===== config.mk =====
export PLATFORM = ihp-sg13g2
export DESIGN_NAME = dfd_trace_sink_wr_ctrl
export DESIGN_NICKNAME = d
export VERILOG_FILES = /design/src/rtl/dfd_tn_pkg.sv /design/src/rtl/dfd_trace_sink_rd_arb.sv /design/src/rtl/dfd_trace_sink_wr_ctrl.sv
export SDC_FILE = /design/constraint.sdc
export NUM_CORES = 1
export LEC_CHECK = 0
export BUFFER_PORTS_ARGS = -buffer_cell sg13g2_buf_2
export CORE_MARGIN = 24
export CORE_UTILIZATION = 24
export DETAILED_ROUTE_END_ITERATION = 6
export PLACE_DENSITY_LB_ADDON = 0.08
export SETUP_SLACK_MARGIN = 0.4
export SYNTH_ARGS = -nofsm -noshare
export SYNTH_HDL_FRONTEND = slang
export SYNTH_SLANG_ARGS = --single-unit

===== constraint.sdc =====
create_clock -name clk -period 1.4 [get_ports clk]
set_clock_uncertainty 0.05 [all_clocks]
set_input_delay 0.28 -clock clk [delete_from_list [all_inputs] [get_ports clk]]
set_output_delay 0.28 -clock clk [all_outputs]
set_load 0.03 [all_outputs]

===== src/rtl/dfd_tn_pkg.sv =====
// Shared state, pointer and width definitions for the trace-sink write controller.
// `DFD_TRC_SINK_PARITY_EN widens every SRAM row by one even-parity bit.
package dfd_tn_pkg;
  localparam int TRC_RAM_INSTANCES       = 2;
  localparam int TRC_RAM_INDEX_WIDTH_DEF = 9;
  localparam int TRC_PTR_W_DEF           = TRC_RAM_INDEX_WIDTH_DEF + $clog2(TRC_RAM_INSTANCES);
`ifdef DFD_TRC_SINK_PARITY_EN
  localparam int TRC_PARITY_W = 1;
`else
  localparam int TRC_PARITY_W = 0;
`endif

  typedef enum logic [1:0] {
    IDLE    = 2'd0,
    ACTIVE  = 2'd1,
    STOPPED = 2'd2
  } TrcSinkState_e;

  typedef logic [TRC_PTR_W_DEF-1:0] TrcSinkPtr_t;
endpackage


===== src/rtl/dfd_trace_sink_rd_arb.sv =====
// Read-back arbiter: grants a read when no write hits the same bank; data is valid 2 cycles after grant.
// A blocked read simply waits (requester holds i_rd_req); read data is held between reads.
module dfd_trace_sink_rd_arb #(
  parameter int N_BANK = 2,
  parameter int BANK_W = 1,
  parameter int MEM_W  = 64
) (
  input  logic                    clk,
  input  logic                    reset_n,
  input  logic                    wr_vld,
  input  logic [BANK_W-1:0]       wr_bank,
  input  logic                    rd_req,
  input  logic [BANK_W-1:0]       rd_bank,
  input  logic [N_BANK*MEM_W-1:0] mem_rdata,
  output logic                    rd_gnt,
  output logic                    rd_vld,
  output logic [MEM_W-1:0]        rd_word
);
  logic              p1_vld_q, p1_vld_d;
  logic [BANK_W-1:0] p1_bank_q, p1_bank_d;
  logic              rd_vld_q, rd_vld_d;
  logic [MEM_W-1:0]  rd_word_q, rd_word_d;

  // The write always wins a same-bank collision.
  assign rd_gnt = rd_req & ~(wr_vld & (wr_bank == rd_bank));

  always_comb begin
    p1_vld_d  = rd_gnt;
    p1_bank_d = rd_gnt ? rd_bank : p1_bank_q;
    rd_vld_d  = p1_vld_q;
    rd_word_d = rd_word_q;
    if (p1_vld_q) begin
      rd_word_d = mem_rdata[p1_bank_q*MEM_W +: MEM_W];
    end
  end

  always_ff @(posedge clk or negedge reset_n) begin
    if (!reset_n) begin
      p1_vld_q  <= 1'b0;
      p1_bank_q <= '0;
      rd_vld_q  <= 1'b0;
      rd_word_q <= '0;
    end else begin
      p1_vld_q  <= p1_vld_d;
      p1_bank_q <= p1_bank_d;
      rd_vld_q  <= rd_vld_d;
      rd_word_q <= rd_word_d;
    end
  end

  assign rd_vld  = rd_vld_q;
  assign rd_word = rd_word_q;
endmodule


===== src/rtl/dfd_trace_sink_wr_ctrl.sv =====
// Trace-sink write controller: beats striped round-robin into N_BANK SRAMs, written 1 cycle after accept.
// o_trc_rdy only in ACTIVE and not during i_clr; `DFD_TRC_SINK_PARITY_EN adds o_rd_perr.
module dfd_trace_sink_wr_ctrl
  import dfd_tn_pkg::*;
#(
  parameter  int TRC_RAM_INDEX_WIDTH = 9,
  parameter  int DATA_W              = 64,
  parameter  int N_BANK              = TRC_RAM_INSTANCES,
  localparam int BANK_LOG            = $clog2(N_BANK),
  localparam int BANK_W              = (BANK_LOG > 0) ? BANK_LOG : 1,
  localparam int PTR_W               = TRC_RAM_INDEX_WIDTH + BANK_LOG,
  localparam int MEM_W               = DATA_W + TRC_PARITY_W
) (
  input  logic                              clk,
  input  logic                              reset_n,
  input  logic                              i_trc_enable,
  input  logic                              i_stop_on_wrap,
  input  logic                              i_clr,
  input  logic                              i_trc_vld,
  input  logic [DATA_W-1:0]                 i_trc_data,
  output logic                              o_trc_rdy,
  input  logic                              i_rd_req,
  input  logic [PTR_W-1:0]                  i_rd_addr,
  output logic                              o_rd_gnt,
  output logic                              o_rd_vld,
  output logic [DATA_W-1:0]                 o_rd_data,
`ifdef DFD_TRC_SINK_PARITY_EN
  output logic                              o_rd_perr,
`endif
  output logic [PTR_W-1:0]                  o_wr_ptr,
  output logic                              o_wrapped,
  output logic                              o_stopped,
  output logic [N_BANK-1:0]                 o_mem_ce,
  output logic [N_BANK-1:0]                 o_mem_we,
  output logic [N_BANK*TRC_RAM_INDEX_WIDTH-1:0] o_mem_addr,
  output logic [N_BANK*MEM_W-1:0]           o_mem_wdata,
  input  logic [N_BANK*MEM_W-1:0]           i_mem_rdata
);
  localparam logic [PTR_W-1:0] PTR_MAX = {PTR_W{1'b1}};

  typedef struct packed {
    logic                           ce;
    logic                           we;
    logic [TRC_RAM_INDEX_WIDTH-1:0] addr;
    logic [MEM_W-1:0]               wdata;
  } SinkMemPktOut_s;

  typedef struct packed {
    logic [MEM_W-1:0] rdata;
  } SinkMemPktIn_s;

  function automatic logic [BANK_W-1:0] bank_of(input logic [PTR_W-1:0] p);
    return BANK_W'(p & PTR_W'(N_BANK - 1));
  endfunction

  function automatic logic [TRC_RAM_INDEX_WIDTH-1:0] row_of(input logic [PTR_W-1:0] p);
    return TRC_RAM_INDEX_WIDTH'(p >> BANK_LOG);
  endfunction

  TrcSinkState_e                  state_q, state_d;
  logic [PTR_W-1:0]               ptr_q, ptr_d;
  logic                           wrapped_q, wrapped_d;
  logic                           wr_vld_q, wr_vld_d;
  logic [BANK_W-1:0]              wr_bank_q, wr_bank_d;
  logic [TRC_RAM_INDEX_WIDTH-1:0] wr_row_q, wr_row_d;
  logic [MEM_W-1:0]               wr_word_q, wr_word_d;

  logic                           accept;
  logic [MEM_W-1:0]               beat_word;
  logic [BANK_W-1:0]              rd_bank;
  logic [TRC_RAM_INDEX_WIDTH-1:0] rd_row;
  logic [MEM_W-1:0]               rd_word;
  SinkMemPktIn_s  [N_BANK-1:0]    mem_in;
  SinkMemPktOut_s [N_BANK-1:0]    mem_out;

`ifdef DFD_TRC_SINK_PARITY_EN
  assign beat_word = {^i_trc_data, i_trc_data};
  assign o_rd_perr = ^rd_word;
`else
  assign beat_word = i_trc_data;
`endif

  assign o_trc_rdy = (state_q == ACTIVE) & ~i_clr;
  assign accept    = i_trc_vld & o_trc_rdy;

  always_comb begin
    state_d   = state_q;
    ptr_d     = ptr_q;
    wrapped_d = wrapped_q;
    wr_vld_d  = accept;
    wr_bank_d = wr_bank_q;
    wr_row_d  = wr_row_q;
    wr_word_d = wr_word_q;
    if (accept) begin
      wr_bank_d = bank_of(ptr_q);
      wr_row_d  = row_of(ptr_q);
      wr_word_d = beat_word;
      ptr_d     = ptr_q + 1'b1;
      if (ptr_q == PTR_MAX) wrapped_d = 1'b1;
    end
    unique case (state_q)
      IDLE:    if (i_trc_enable) state_d = ACTIVE;
      ACTIVE: begin
        if (!i_trc_enable)                                   state_d = IDLE;
        else if (accept && ptr_q == PTR_MAX && i_stop_on_wrap) state_d = STOPPED;
      end
      STOPPED: if (!i_trc_enable) state_d = IDLE;
      default: state_d = IDLE;
    endcase
    // Clear overrides everything, including a beat offered in the same cycle.
    if (i_clr) begin
      ptr_d     = '0;
      wrapped_d = 1'b0;
      state_d   = i_trc_enable ? ACTIVE : IDLE;
    end
  end

  always_ff @(posedge clk or negedge reset_n) begin
    if (!reset_n) begin
      state_q   <= IDLE;
      ptr_q     <= '0;
      wrapped_q <= 1'b0;
      wr_vld_q  <= 1'b0;
      wr_bank_q <= '0;
      wr_row_q  <= '0;
      wr_word_q <= '0;
    end else begin
      state_q   <= state_d;
      ptr_q     <= ptr_d;
      wrapped_q <= wrapped_d;
      wr_vld_q  <= wr_vld_d;
      wr_bank_q <= wr_bank_d;
      wr_row_q  <= wr_row_d;
      wr_word_q <= wr_word_d;
    end
  end

  assign o_wr_ptr  = ptr_q;
  assign o_wrapped = wrapped_q;
  assign o_stopped = (state_q == STOPPED);

  assign rd_bank = bank_of(i_rd_addr);
  assign rd_row  = row_of(i_rd_addr);
  assign mem_in  = i_mem_rdata;

  dfd_trace_sink_rd_arb #(
    .N_BANK (N_BANK),
    .BANK_W (BANK_W),
    .MEM_W  (MEM_W)
  ) u_rd_arb (
    .clk       (clk),
    .reset_n   (reset_n),
    .wr_vld    (wr_vld_q),
    .wr_bank   (wr_bank_q),
    .rd_req    (i_rd_req),
    .rd_bank   (rd_bank),
    .mem_rdata (mem_in),
    .rd_gnt    (o_rd_gnt),
    .rd_vld    (o_rd_vld),
    .rd_word   (rd_word)
  );

  assign o_rd_data = rd_word[DATA_W-1:0];

  always_comb begin
    mem_out = '0;
    for (int b = 0; b < N_BANK; b++) begin
      if (wr_vld_q && (wr_bank_q == BANK_W'(b))) begin
        mem_out[b].ce    = 1'b1;
        mem_out[b].we    = 1'b1;
        mem_out[b].addr  = wr_row_q;
        mem_out[b].wdata = wr_word_q;
      end else if (o_rd_gnt && (rd_bank == BANK_W'(b))) begin
        mem_out[b].ce   = 1'b1;
        mem_out[b].addr = rd_row;
      end
    end
  end

  for (genvar g = 0; g < N_BANK; g++) begin : g_bank
    assign o_mem_ce[g]                                             = mem_out[g].ce;
    assign o_mem_we[g]                                             = mem_out[g].we;
    assign o_mem_addr[g*TRC_RAM_INDEX_WIDTH +: TRC_RAM_INDEX_WIDTH] = mem_out[g].addr;
    assign o_mem_wdata[g*MEM_W +: MEM_W]                           = mem_out[g].wdata;
  end
endmodule


==> results of run 1 <==
-- stage by stage --
stage	setup slack [ns]	hold slack [ns]
CTS	-0.1484	0.01727
detailed placement	0.07545	0.2302
finish	-0.1403	0.05082
global placement	0.1070	0.2341
floorplan	0.2618	0.1486
global route	-0.2356	0.01165
-- per-layer routing --
layer	vias to the layer above	part of all wire	global-route usage	wire length, um
Metal5	-	0	0	0
Metal4	0	0.0098	0.0008162	493
Metal3	61	0.46	0.1307	23350
Metal2	3473	0.53	0.1781	26620
Metal1	4102	-	-	-
-- state kept, by name, summed over array words and instances, names as in the netlist --
| signal | count |
|---|---|
| u_rd_arb.rd_word | 64 |
| wr_word_q | 64 |
| o_wr_ptr | 10 |
| wr_row_q | 9 |
| state_q | 2 |
| o_wrapped | 1 |
| u_rd_arb.p1_bank_q | 1 |
| u_rd_arb.p1_vld_q | 1 |
| u_rd_arb.rd_vld | 1 |
| wr_bank_q | 1 |
| wr_vld_q | 1 |
-- cells by family after synthesis --
kind of cell / Yosys count
AO/OA/AOI/OAI: 158
AND/OR/NAND/NOR: 305
XOR/XNOR: 8
multiplexers: 73
buffers and inverters: 82
flip-flops: 155
-- timing repair --
action,4_1_cts,5_1_grt
gates resized for setup,359,245
setup buffers,56,57
pin swaps,22,16
hold endpoints to repair,1,0
hold buffers,1,0
endpoints found under the setup margin,354,329
cloned,0,0
-- final timing paths --
kind | startpoint | endpoint | slack (ns) | cells past startpoint
setup / recovery | wr_bank_q$_DFFE_PN0P_ | o_mem_addr[10] | -0.14 | 7
hold reg to reg | u_rd_arb.rd_word[62]$_DFFE_PN0P_ | u_rd_arb.rd_word[62]$_DFFE_PN0P_ | 0.26 | 2
hold / removal | i_trc_data[16] | wr_word_q[16]$_DFFE_PN0P_ | 0.05 | 2
min in group asynchronous | reset_n | wr_word_q[16]$_DFFE_PN0P_ | 0.11 | 1
max in group asynchronous | reset_n | wr_row_q[6]$_DFFE_PN0P_ | 0.76 | 4
setup reg to reg | wr_bank_q$_DFFE_PN0P_ | u_rd_arb.p1_vld_q$_DFF_PN0_ | 0.05 | 14
-- layout make-up --
cell class | instances | area [um2] | share of cell area
clock buffers | 51 | 1519 | 0.05929
clock inverters | 5 | 27.22 | 0.001062
multi-input cells | 544 | 5855 | 0.2286
inverters | 22 | 152.4 | 0.005950
repair buffers | 692 | 10320 | 0.4030
flip-flops and latches | 155 | 7740 | 0.3022
-- cell usage after synthesis (all sizes together) --
library cell  count  area [um2]
a21oi           131        1188
and2            130        1179
nand4             3       32.66
nand2             6       43.55
a22oi            19       206.1
nand3             5       45.36
nor4              3       43.55
mux2             73        1326
buf              60       589.7
dfrbpq          155        7593
xor2              1       14.52
o21ai             6       54.43
nor2             77       569.7
a21o              2       25.40
inv              22       119.8
nand3b            2       25.40
nor3              3       27.22
nor2b            68       616.9
and3              1       12.70
nand2b            7       63.50
xnor2             7       101.6
-- power by group through the flow --
stage,Clock (mW),Combinational [mW],Sequential [mW]
after floorplan,0,0.827,7.21
after global placement,0,2.01,7.06
after detailed placement,0,2.00,7.06
after CTS,5.08,2.37,7.07
after global routing,5.29,2.95,7.22
final,4.98,2.76,7.15
-- cells in the final DEF (no fill, tap or decap), drive strengths merged --
cell type / count
o21ai: 6
a21oi: 131
a22oi: 19
nor2: 77
nand3b: 2
mux2: 73
nand3: 5
xor2: 1
buf: 742
nand2b: 7
and2: 130
dfrbpq: 155
inv: 27
dlygate4sd3: 1
nand2: 6
nor3: 3
and3: 1
nor4: 3
xnor2: 7
a21o: 2
nand4: 3
nor2b: 68
==> results.sh, run 1 <==
export IMPL_clkSinkCount=155
export IMPL_die_w_um=288.5
export IMPL_violations="max-fanout violations, negative setup slack"
export IMPL_seqPwrFrac=0.480
export IMPL_syn_nets=990
export IMPL_max_cap_violations=0
export IMPL_h_tree_depth=5
export IMPL_relSlewSlack=0.9034
export IMPL_grt_pass1_vias=8260
export IMPL_fp_row_count=62
export IMPL_taps=0
export IMPL_crit_arrival_ns=1.21
export IMPL_crit_chain="and2_2 > buf_8 > nor2_2 > buf_8 > a22oi_1 > inv_2 > buf_8"
export IMPL_dp_hpwl_mm=40.50
export IMPL_synth_avg_cell_area_um2=17.77
export IMPL_ys_seq_area_frac=0.5471
export IMPL_drc=0
export IMPL_synth_xor_area_frac=0.008366
export IMPL_critPathMaxFanout=7
export IMPL_hold_viol_final=0
export IMPL_stdcell_count=1469
export IMPL_p_total_mw=14.89
export IMPL_worstSetupStartpointType="register"
export IMPL_power_density_nw_per_um2=581.2
export IMPL_clk_path_buf_depth=3
export IMPL_antenna_found_initial=0
export IMPL_p_switching_mw=3.111
export IMPL_globalplace_congestion=0.6266
export IMPL_finalNetCount=1673
export IMPL_cp_end_kind="output pin"
export IMPL_syn_inst=781
export IMPL_yosys_area_share_simple=0.1916
export IMPL_fin_crit_ns=1.540
export IMPL_totalWireLength_mm=50.47
export IMPL_setup_tns_ns=-10.29
export IMPL_fill_cells=3366
export IMPL_synthDistinctLibCells=27
export IMPL_floorplan_initialDensity=0.2463
export IMPL_grt_pass1_wl_mm=69.44
export IMPL_p_int_mw=11.77
export IMPL_crit_path_top_delay_cell="dfrbpq_2"
export IMPL_setup_viol=141
export IMPL_clock_power_share=0.335
export IMPL_routedWlPerCell_um=34.36
export IMPL_crit_type="register to output pin"
export IMPL_antenna_left=0
export IMPL_vias=7636
export IMPL_ys_ff_latch=155
export IMPL_viasPerCell=5.198
export IMPL_peakVddDrop_mv=8.487
export IMPL_worstSkewPairLatency_ns=0.37
export IMPL_placedCellCount=1299
export IMPL_placed_cell_area_um2=18900
export IMPL_worstMarginPinSlew_ns=0.2422
export IMPL_fp_dieArea_um2=83220
export IMPL_hold_class="input port to register"
export IMPL_maxSlewViolCount=0
export IMPL_cellLeakagePower_nw=2221
export IMPL_p_comb_frac=0.185
export IMPL_sw_frac_of_total=0.2090
export IMPL_core_area_um2=56360
export IMPL_netlist_area_um2=13880
export IMPL_synthMuxAreaShare=0.09556
export IMPL_fin_util=0.4545
export IMPL_worst_path_largest_cell_delay_ns=0.20
export IMPL_design_area_um2=25620
export IMPL_top_level_ports=438
export IMPL_rsz0062_at_grt="yes"
export IMPL_drtPass1Iterations=4
export IMPL_diodes=0
export IMPL_synth_comb_area_leader="simple AND/OR/NAND/NOR gates"
export IMPL_drv_fanout=1
export IMPL_die_h_um=288.5
export IMPL_final_setup_worst_slack_ns=-0.1403
export IMPL_outcome="complete, but fails checks"
export IMPL_syn2layout_area_growth_pct=84.55
export IMPL_cpMostUsedCell="buf_8"
export IMPL_layout_drive_gt1_share=0.5698
export IMPL_fmax_mhz=649.2
export IMPL_clk_pin_slew_ns=0.03
export IMPL_tritoncts="built"
export IMPL_grt_max_degree=17
export IMPL_path_buf_inv=4
export IMPL_final_period_utilization=1.100
export IMPL_gr_total_overflow=0
export IMPL_cts_made_buffers=49
export IMPL_clock_tree_root_cell="buf_8"
export IMPL_worstPathRequired_ns=1.07
export IMPL_yosysWarnings=1
export IMPL_grt_usage=0.07628
export IMPL_synth_compound_area_frac=0.1062
export IMPL_drtIter0Drc=289
export IMPL_cp_top_family="buffers and inverters"
export IMPL_port_buffers=437
Note: power is estimated with default switching activity, not from simulation.
==> run 2, diff against run 1 <==
--- a/config.mk
+++ b/config.mk
@@ -13,4 +13,5 @@
 export SETUP_SLACK_MARGIN = 0.4
 export SYNTH_ARGS = -nofsm -noshare
 export SYNTH_HDL_FRONTEND = slang
+export SYNTH_HIERARCHICAL = 1
 export SYNTH_SLANG_ARGS = --single-unit
==> results.sh, run 2 <==
export IMPL_outcome="complete, but fails checks"
export IMPL_violations="max-fanout violations, negative setup slack"
export IMPL_route_metal4_wl_um=754
export IMPL_core_area_um2=61440
export IMPL_final_setup_worst_slack_ns=-0.2473
export IMPL_syn2layout_area_growth_pct=86.18
export IMPL_design_area_um2=28030
export IMPL_rsz0062_at_grt="yes"
export IMPL_yosysMostFrequentCell="dfrbpq_1"
export IMPL_worstHoldStart="i_trc_data[16]"
export IMPL_seqPwrFrac=0.466
export IMPL_finalNetCount=1710
export IMPL_cts_made_buffers=49
export IMPL_clock_power_share=0.323
export IMPL_power_density_nw_per_um2=550.7
export IMPL_highest_layer="Metal4"
export IMPL_worstPathRequired_ns=1.58
export IMPL_tritoncts="built"
export IMPL_grt_usage=0.07361
export IMPL_final_common_cell="buf_8"
export IMPL_drc=0
export IMPL_netlist_area_um2=15060
export IMPL_antenna_left=0
export IMPL_placed_cell_area_um2=19680
export IMPL_gr_total_overflow=0
export IMPL_synthDistinctLibCells=32
export IMPL_setup_viol=152
export IMPL_top_level_ports=438
export IMPL_maxSlewViolCount=0
export IMPL_crit_arrival_ns=1.83
export IMPL_grt_pass1_vias=8674
export IMPL_vias=7853
export IMPL_p_switching_mw=3.326
export IMPL_max_cap_violations=0
export IMPL_clkSinkCount=155
export IMPL_totalWireLength_mm=51.62
export IMPL_hold_viol_final=0
export IMPL_synth_area_leaders="dfrbpq_1 50%, mux2_1 8.8%, a21oi_2 8.2%"
export IMPL_metal2Wirelength_mm=26.49
export IMPL_port_buffers=437
export IMPL_synth_main_ff_cell="dfrbpq_1"
export IMPL_clock_tree_root_cell="buf_8"
export IMPL_hold_class="input port to register"
export IMPL_dp_slack_ns=0.02539
export IMPL_p_total_mw=15.44
export IMPL_clk_pin_slew_ns=0.03
export IMPL_mostFrequentLayoutCells="295 x buf_8, 244 x buf_2, 134 x buf_1"
export IMPL_worstMarginPinSlew_ns=0.2297
export IMPL_critPathMaxFanout=4
export IMPL_diodes=0
export IMPL_ys_ff_latch=155
export IMPL_wl_metal3_mm=24.38
export IMPL_worstSkewPairLatency_ns=0.37
export IMPL_viasPerCell=5.218
export IMPL_layout_drive_gt1_share=0.6551
export IMPL_yosysWarnings=4
export IMPL_grt_max_degree=17
export IMPL_sw_frac_of_total=0.2154
export IMPL_fp_dieArea_um2=89090
export IMPL_peakVddDrop_mv=5.710
export IMPL_ys_seq_area_frac=0.5043
export IMPL_p_int_mw=12.11
export IMPL_drtPass1Iterations=4
export IMPL_p_comb_frac=0.211
export IMPL_syn_inst=804
export IMPL_h_tree_depth=5
export IMPL_die_w_um=298.5
export IMPL_floorplan_initialDensity=0.2451
export IMPL_cp_end_kind="register"
export IMPL_r2r_start="wr_bank_q$_DFFE_PN0P_"
export IMPL_startpoint="wr_bank_q$_DFFE_PN0P_"
export IMPL_synth_area_leader_cell="dfrbpq_1"
export IMPL_clk_path_buf_depth=3
export IMPL_taps=0
export IMPL_globalplace_congestion=0.6066
export IMPL_die_h_um=298.5
export IMPL_final_period_utilization=1.177
export IMPL_antenna_found_initial=0
export IMPL_dp_hpwl_mm=41.08
export IMPL_crit_type="register to register"
export IMPL_routedWlPerCell_um=34.30
export IMPL_cellLeakagePower_nw=2459
export IMPL_fin_util=0.4563
export IMPL_whs_ns=0.04942
export IMPL_drtIter0Drc=298
export IMPL_worstSetupStartpointType="register"
export IMPL_drv_fanout=1
export IMPL_synth_top_cell_area_share=0.5043
export IMPL_syn_nets=1013
export IMPL_synth_commonest_cells="155 x dfrbpq_1, 129 x and2_1, 85 x a21oi_2, 73 x mux2_1, 71 x nor2_1"
export IMPL_relSlewSlack=0.9084
export IMPL_synth_avg_cell_area_um2=18.73
export IMPL_grt_pass1_wl_mm=71.84
export IMPL_fp_row_count=65
export IMPL_fin_crit_ns=1.647
export IMPL_fmax_mhz=607.0
==> run 2: cell count changes after synthesis, moves of 18 or more <==
| cell | before | now |
|---|---|---|
| a22oi_1 | 19 | 1 |
| a21oi_1 | 131 | 69 |
| nor2b_1 | 68 | 25 |
| buf_1 | 38 | 9 |
| a21oi_2 | 0 | 85 |
| nand2_1 | 6 | 42 |
| nor2b_2 | 0 | 40 |
==> run 2: area by class of cell <==
class / count / area [um2]
Timing Repair Buffer: 707 / 11870
Fill cell: 3595 / 33410
Clock inverter: 5 / 27.22
Sequential cell: 155 / 7742
Inverter: 12 / 92.53
Clock buffer: 50 / 1511
Multi-Input combinational cell: 576 / 6788
==> run 2: logic make-up after synthesis <==
kind of cell | synth area share
buffers and inverters | 0.07121
flip-flops | 0.5043
multiplexers | 0.08796
AND/OR/NAND/NOR | 0.2011
AO/OA/AOI/OAI | 0.1297
XOR/XNOR | 0.005784
==> run 2: repair_timing <==
| item | CTS | global route |
|---|---|---|
| setup buffers | 96 | 30 |
| hold buffers | 1 | 8 |
| pin swaps | 21 | 11 |
| endpoints found under the setup margin | 330 | 366 |
| endpoints found under the hold margin | 1 | 8 |
| resized for setup | 651 | 108 |
==> run 2: through the flow <==
stage	instances	setup TNS (ns)
6_report	1505	-21.97
2_1_floorplan	804	0
3_3_place_gp	1312	0
5_1_grt	1505	-35.56
3_5_place_dp	1315	0
4_1_cts	1467	-14.85
==> run 2: worst paths after layout <==
| path | to | slack (ns) | cells past startpoint |
|---|---|---|---|
| min in group asynchronous | wr_word_q[23]$_DFFE_PN0P_ | 0.13 | 1 |
| worst min register to register | u_rd_arb/rd_word[3]$_DFFE_PN0P_ | 0.26 | 2 |
| worst max-delay path | wr_bank_q$_DFFE_PN0P_ | -0.25 | 20 |
| worst min-delay path | wr_word_q[16]$_DFFE_PN0P_ | 0.05 | 2 |
| max in group asynchronous | u_rd_arb/rd_word[5]$_DFFE_PN0P_ | 0.72 | 4 |
| worst max register to register | wr_bank_q$_DFFE_PN0P_ | -0.25 | 20 |
==> run 2: metal layers <==
layer / vias to the layer above / global-route usage
Metal5: - / 0
Metal4: 0 / 0.0009592
Metal3: 87 / 0.1278
Metal2: 3586 / 0.1695
Metal1: 4180 / -
==> run 2: worst max-delay path, cell delays in order (launching register included) <==
cell	delay, ns
dfrbpq_2	0.21
inv_4	0.03
buf_1	0.06
buf_1	0.07
buf_1	0.06
buf_1	0.06
buf_1	0.06
buf_1	0.06
buf_1	0.06
buf_1	0.06
buf_1	0.07
buf_1	0.07
buf_1	0.08
buf_1	0.06
buf_1	0.06
buf_1	0.06
buf_1	0.06
buf_1	0.06
buf_1	0.06
buf_1	0.06
o21ai_1	0.07
==> run 2: power groups by stage <==
stage	combinational, mW	clock, mW	sequential [mW]
6_report	3.26	4.98	7.20
4_1_cts	3.04	5.08	7.17
5_1_grt	3.47	5.28	7.28
3_5_place_dp	2.24	0	7.10
2_1_floorplan	1.19	0	7.27
3_3_place_gp	2.25	0	7.10
==> run 3, diff against run 2 <==
--- a/config.mk
+++ b/config.mk
@@ -10,6 +10,7 @@
 export CORE_UTILIZATION = 24
 export DETAILED_ROUTE_END_ITERATION = 6
 export PLACE_DENSITY_LB_ADDON = 0.08
+export RECOVER_POWER = 50
 export SETUP_SLACK_MARGIN = 0.4
 export SYNTH_ARGS = -nofsm -noshare
 export SYNTH_HDL_FRONTEND = slang
==> results.sh, run 3 (synthesis gave the netlist of run 2 again) <==
export IMPL_worstMarginPinSlew_ns=0.2654
export IMPL_fp_row_count=65
export IMPL_diodes=0
export IMPL_drtPass1Iterations=4
export IMPL_grt_pass1_vias=8674
export IMPL_hold_class="input port to register"
export IMPL_dp_hpwl_mm=41.08
export IMPL_clk_pin_slew_ns=0.03
export IMPL_drc=0
export IMPL_die_w_um=298.5
export IMPL_totalWireLength_mm=51.62
export IMPL_setup_viol=152
export IMPL_floorplan_initialDensity=0.2451
export IMPL_fmax_mhz=605.4
export IMPL_die_h_um=298.5
export IMPL_grt_pass1_wl_mm=71.84
export IMPL_gr_total_overflow=0
export IMPL_worstSetupStartpointType="register"
export IMPL_globalplace_congestion=0.6066
export IMPL_cpMostUsedCell="buf_1"
export IMPL_vias=7838
export IMPL_drv_fanout=1
export IMPL_fin_crit_ns=1.652
export IMPL_cts_made_buffers=49
export IMPL_cp_end_kind="register"
export IMPL_p_total_mw=15.39
export IMPL_worstSkewPairLatency_ns=0.38
export IMPL_crit_type="register to register"
export IMPL_peakVddDrop_mv=8.916
export IMPL_relSlewSlack=0.8941
export IMPL_crit_chain="inv_4 > buf_1 > buf_1 > buf_1 > buf_1 > buf_1 > buf_1 > buf_1 > buf_1 > buf_1 > buf_1 > buf_1 > buf_1 > buf_1 > buf_1 > buf_1 > buf_1 > buf_1 > buf_1 > o21ai_1"
export IMPL_max_cap_violations=0
export IMPL_taps=0
export IMPL_cp_top_family="buffers and inverters"
export IMPL_outcome="complete, but fails checks"
export IMPL_final_setup_worst_slack_ns=-0.2518
export IMPL_port_buffers=437
export IMPL_clk_path_buf_depth=3
export IMPL_violations="max-fanout violations, negative setup slack"
export IMPL_hold_viol_final=0
export IMPL_final_common_cell="buf_8"
export IMPL_path_buf_inv=19
export IMPL_antenna_found_initial=0
export IMPL_grt_usage=0.07361
export IMPL_mostFrequentLayoutCells="290 x buf_8, 224 x buf_2, 163 x buf_1"
export IMPL_fin_util=0.4530
export IMPL_antenna_left=0
export IMPL_crit_path_top_delay_cell="dfrbpq_2"
export IMPL_maxSlewViolCount=0
export IMPL_finalNetCount=1710
export IMPL_critPathMaxFanout=4
export IMPL_cellLeakagePower_nw=2464
export IMPL_layout_drive_gt1_share=0.6286
export IMPL_worstPathRequired_ns=1.58
export IMPL_drtIter0Drc=322
export IMPL_grt_max_degree=17
export IMPL_viasPerCell=5.208
export IMPL_core_area_um2=61440
export IMPL_rsz0062_at_grt="yes"
export IMPL_crit_arrival_ns=1.84
export IMPL_final_period_utilization=1.180
export IMPL_worst_path_largest_cell_delay_ns=0.21
export IMPL_h_tree_depth=5
export IMPL_tritoncts="built"
export IMPL_routedWlPerCell_um=34.30
export IMPL_top_level_ports=438
export IMPL_clkSinkCount=155
export IMPL_power_density_nw_per_um2=552.9
export IMPL_clock_tree_root_cell="buf_8"
export IMPL_fp_dieArea_um2=89090
export IMPL_syn2layout_area_growth_pct=84.87
[run 3: metal layers]
layer,routed length [um],track usage,share of wire
Metal2,26370,0.1695,0.51
Metal3,24410,0.1278,0.47
Metal4,845,0.0009592,0.016
Metal5,0,0,0
[run 3: layout make-up]
type | count | area [um2]
repair buffers | 707 | 11730
clock inverters | 5 | 27.22
flip-flops and latches | 155 | 7738
clock buffers | 50 | 1511
inverters | 12 | 92.53
multi-input cells | 576 | 6741
fillers | 3617 | 33610
[run 3: worst reg2reg max path, stage by stage, from the launching register on]
cell and delay (ns):
dfrbpq_2 0.21, inv_4 0.03, buf_1 0.06, buf_1 0.07, buf_1 0.06, buf_1 0.06
buf_1 0.07, buf_1 0.06, buf_1 0.06, buf_1 0.06, buf_1 0.07, buf_1 0.08
buf_1 0.08, buf_1 0.06, buf_1 0.06, buf_1 0.06, buf_1 0.06, buf_1 0.06
buf_1 0.06, buf_1 0.06, o21ai_1 0.07
[run 3: where the power goes]
part	switching (mW)	internal [mW]	total [mW]
Sequential	0.364	6.83	7.19
Clock	1.58	3.41	4.99
Combinational	1.37	1.83	3.21
[run 3: repair_timing]
action / 4_1_cts / 5_1_grt
pin swaps: 21 / 11
gates resized for setup: 651 / 108
setup buffers: 96 / 30
endpoints found under the hold margin: 1 / 8
cloned: 0 / 0
hold buffers: 1 / 8
setup endpoints to repair: 330 / 366
[run 3: metrics by stage]
step                      std cells  hold WS, ns  setup TNS [ns]  cell area (um2)  setup slack (ns)
after CTS                      1467      0.01350          -14.85            26860           -0.1519
after detailed placement       1315       0.2379               0            19680           0.02539
final                          1505      0.04957          -21.65            27840           -0.2518
after floorplan                 804       0.1705               0            15940           0.09777
after global routing           1505     0.003016          -35.56            27840           -0.3257
after global placement         1312       0.2340               0            19660           0.09547
[run 3: final timing paths]
check,startpoint,endpoint,slack (ns),cells past startpoint
setup reg to reg,wr_bank_q$_DFFE_PN0P_,wr_bank_q$_DFFE_PN0P_,-0.25,20
hold reg to reg,u_rd_arb/rd_word[5]$_DFFE_PN0P_,u_rd_arb/rd_word[5]$_DFFE_PN0P_,0.26,2
setup / recovery,wr_bank_q$_DFFE_PN0P_,wr_bank_q$_DFFE_PN0P_,-0.25,20
max in group asynchronous,reset_n,wr_word_q[1]$_DFFE_PN0P_,0.36,4
min in group asynchronous,reset_n,wr_word_q[23]$_DFFE_PN0P_,0.17,1
hold / removal,i_trc_data[16],wr_word_q[16]$_DFFE_PN0P_,0.05,2
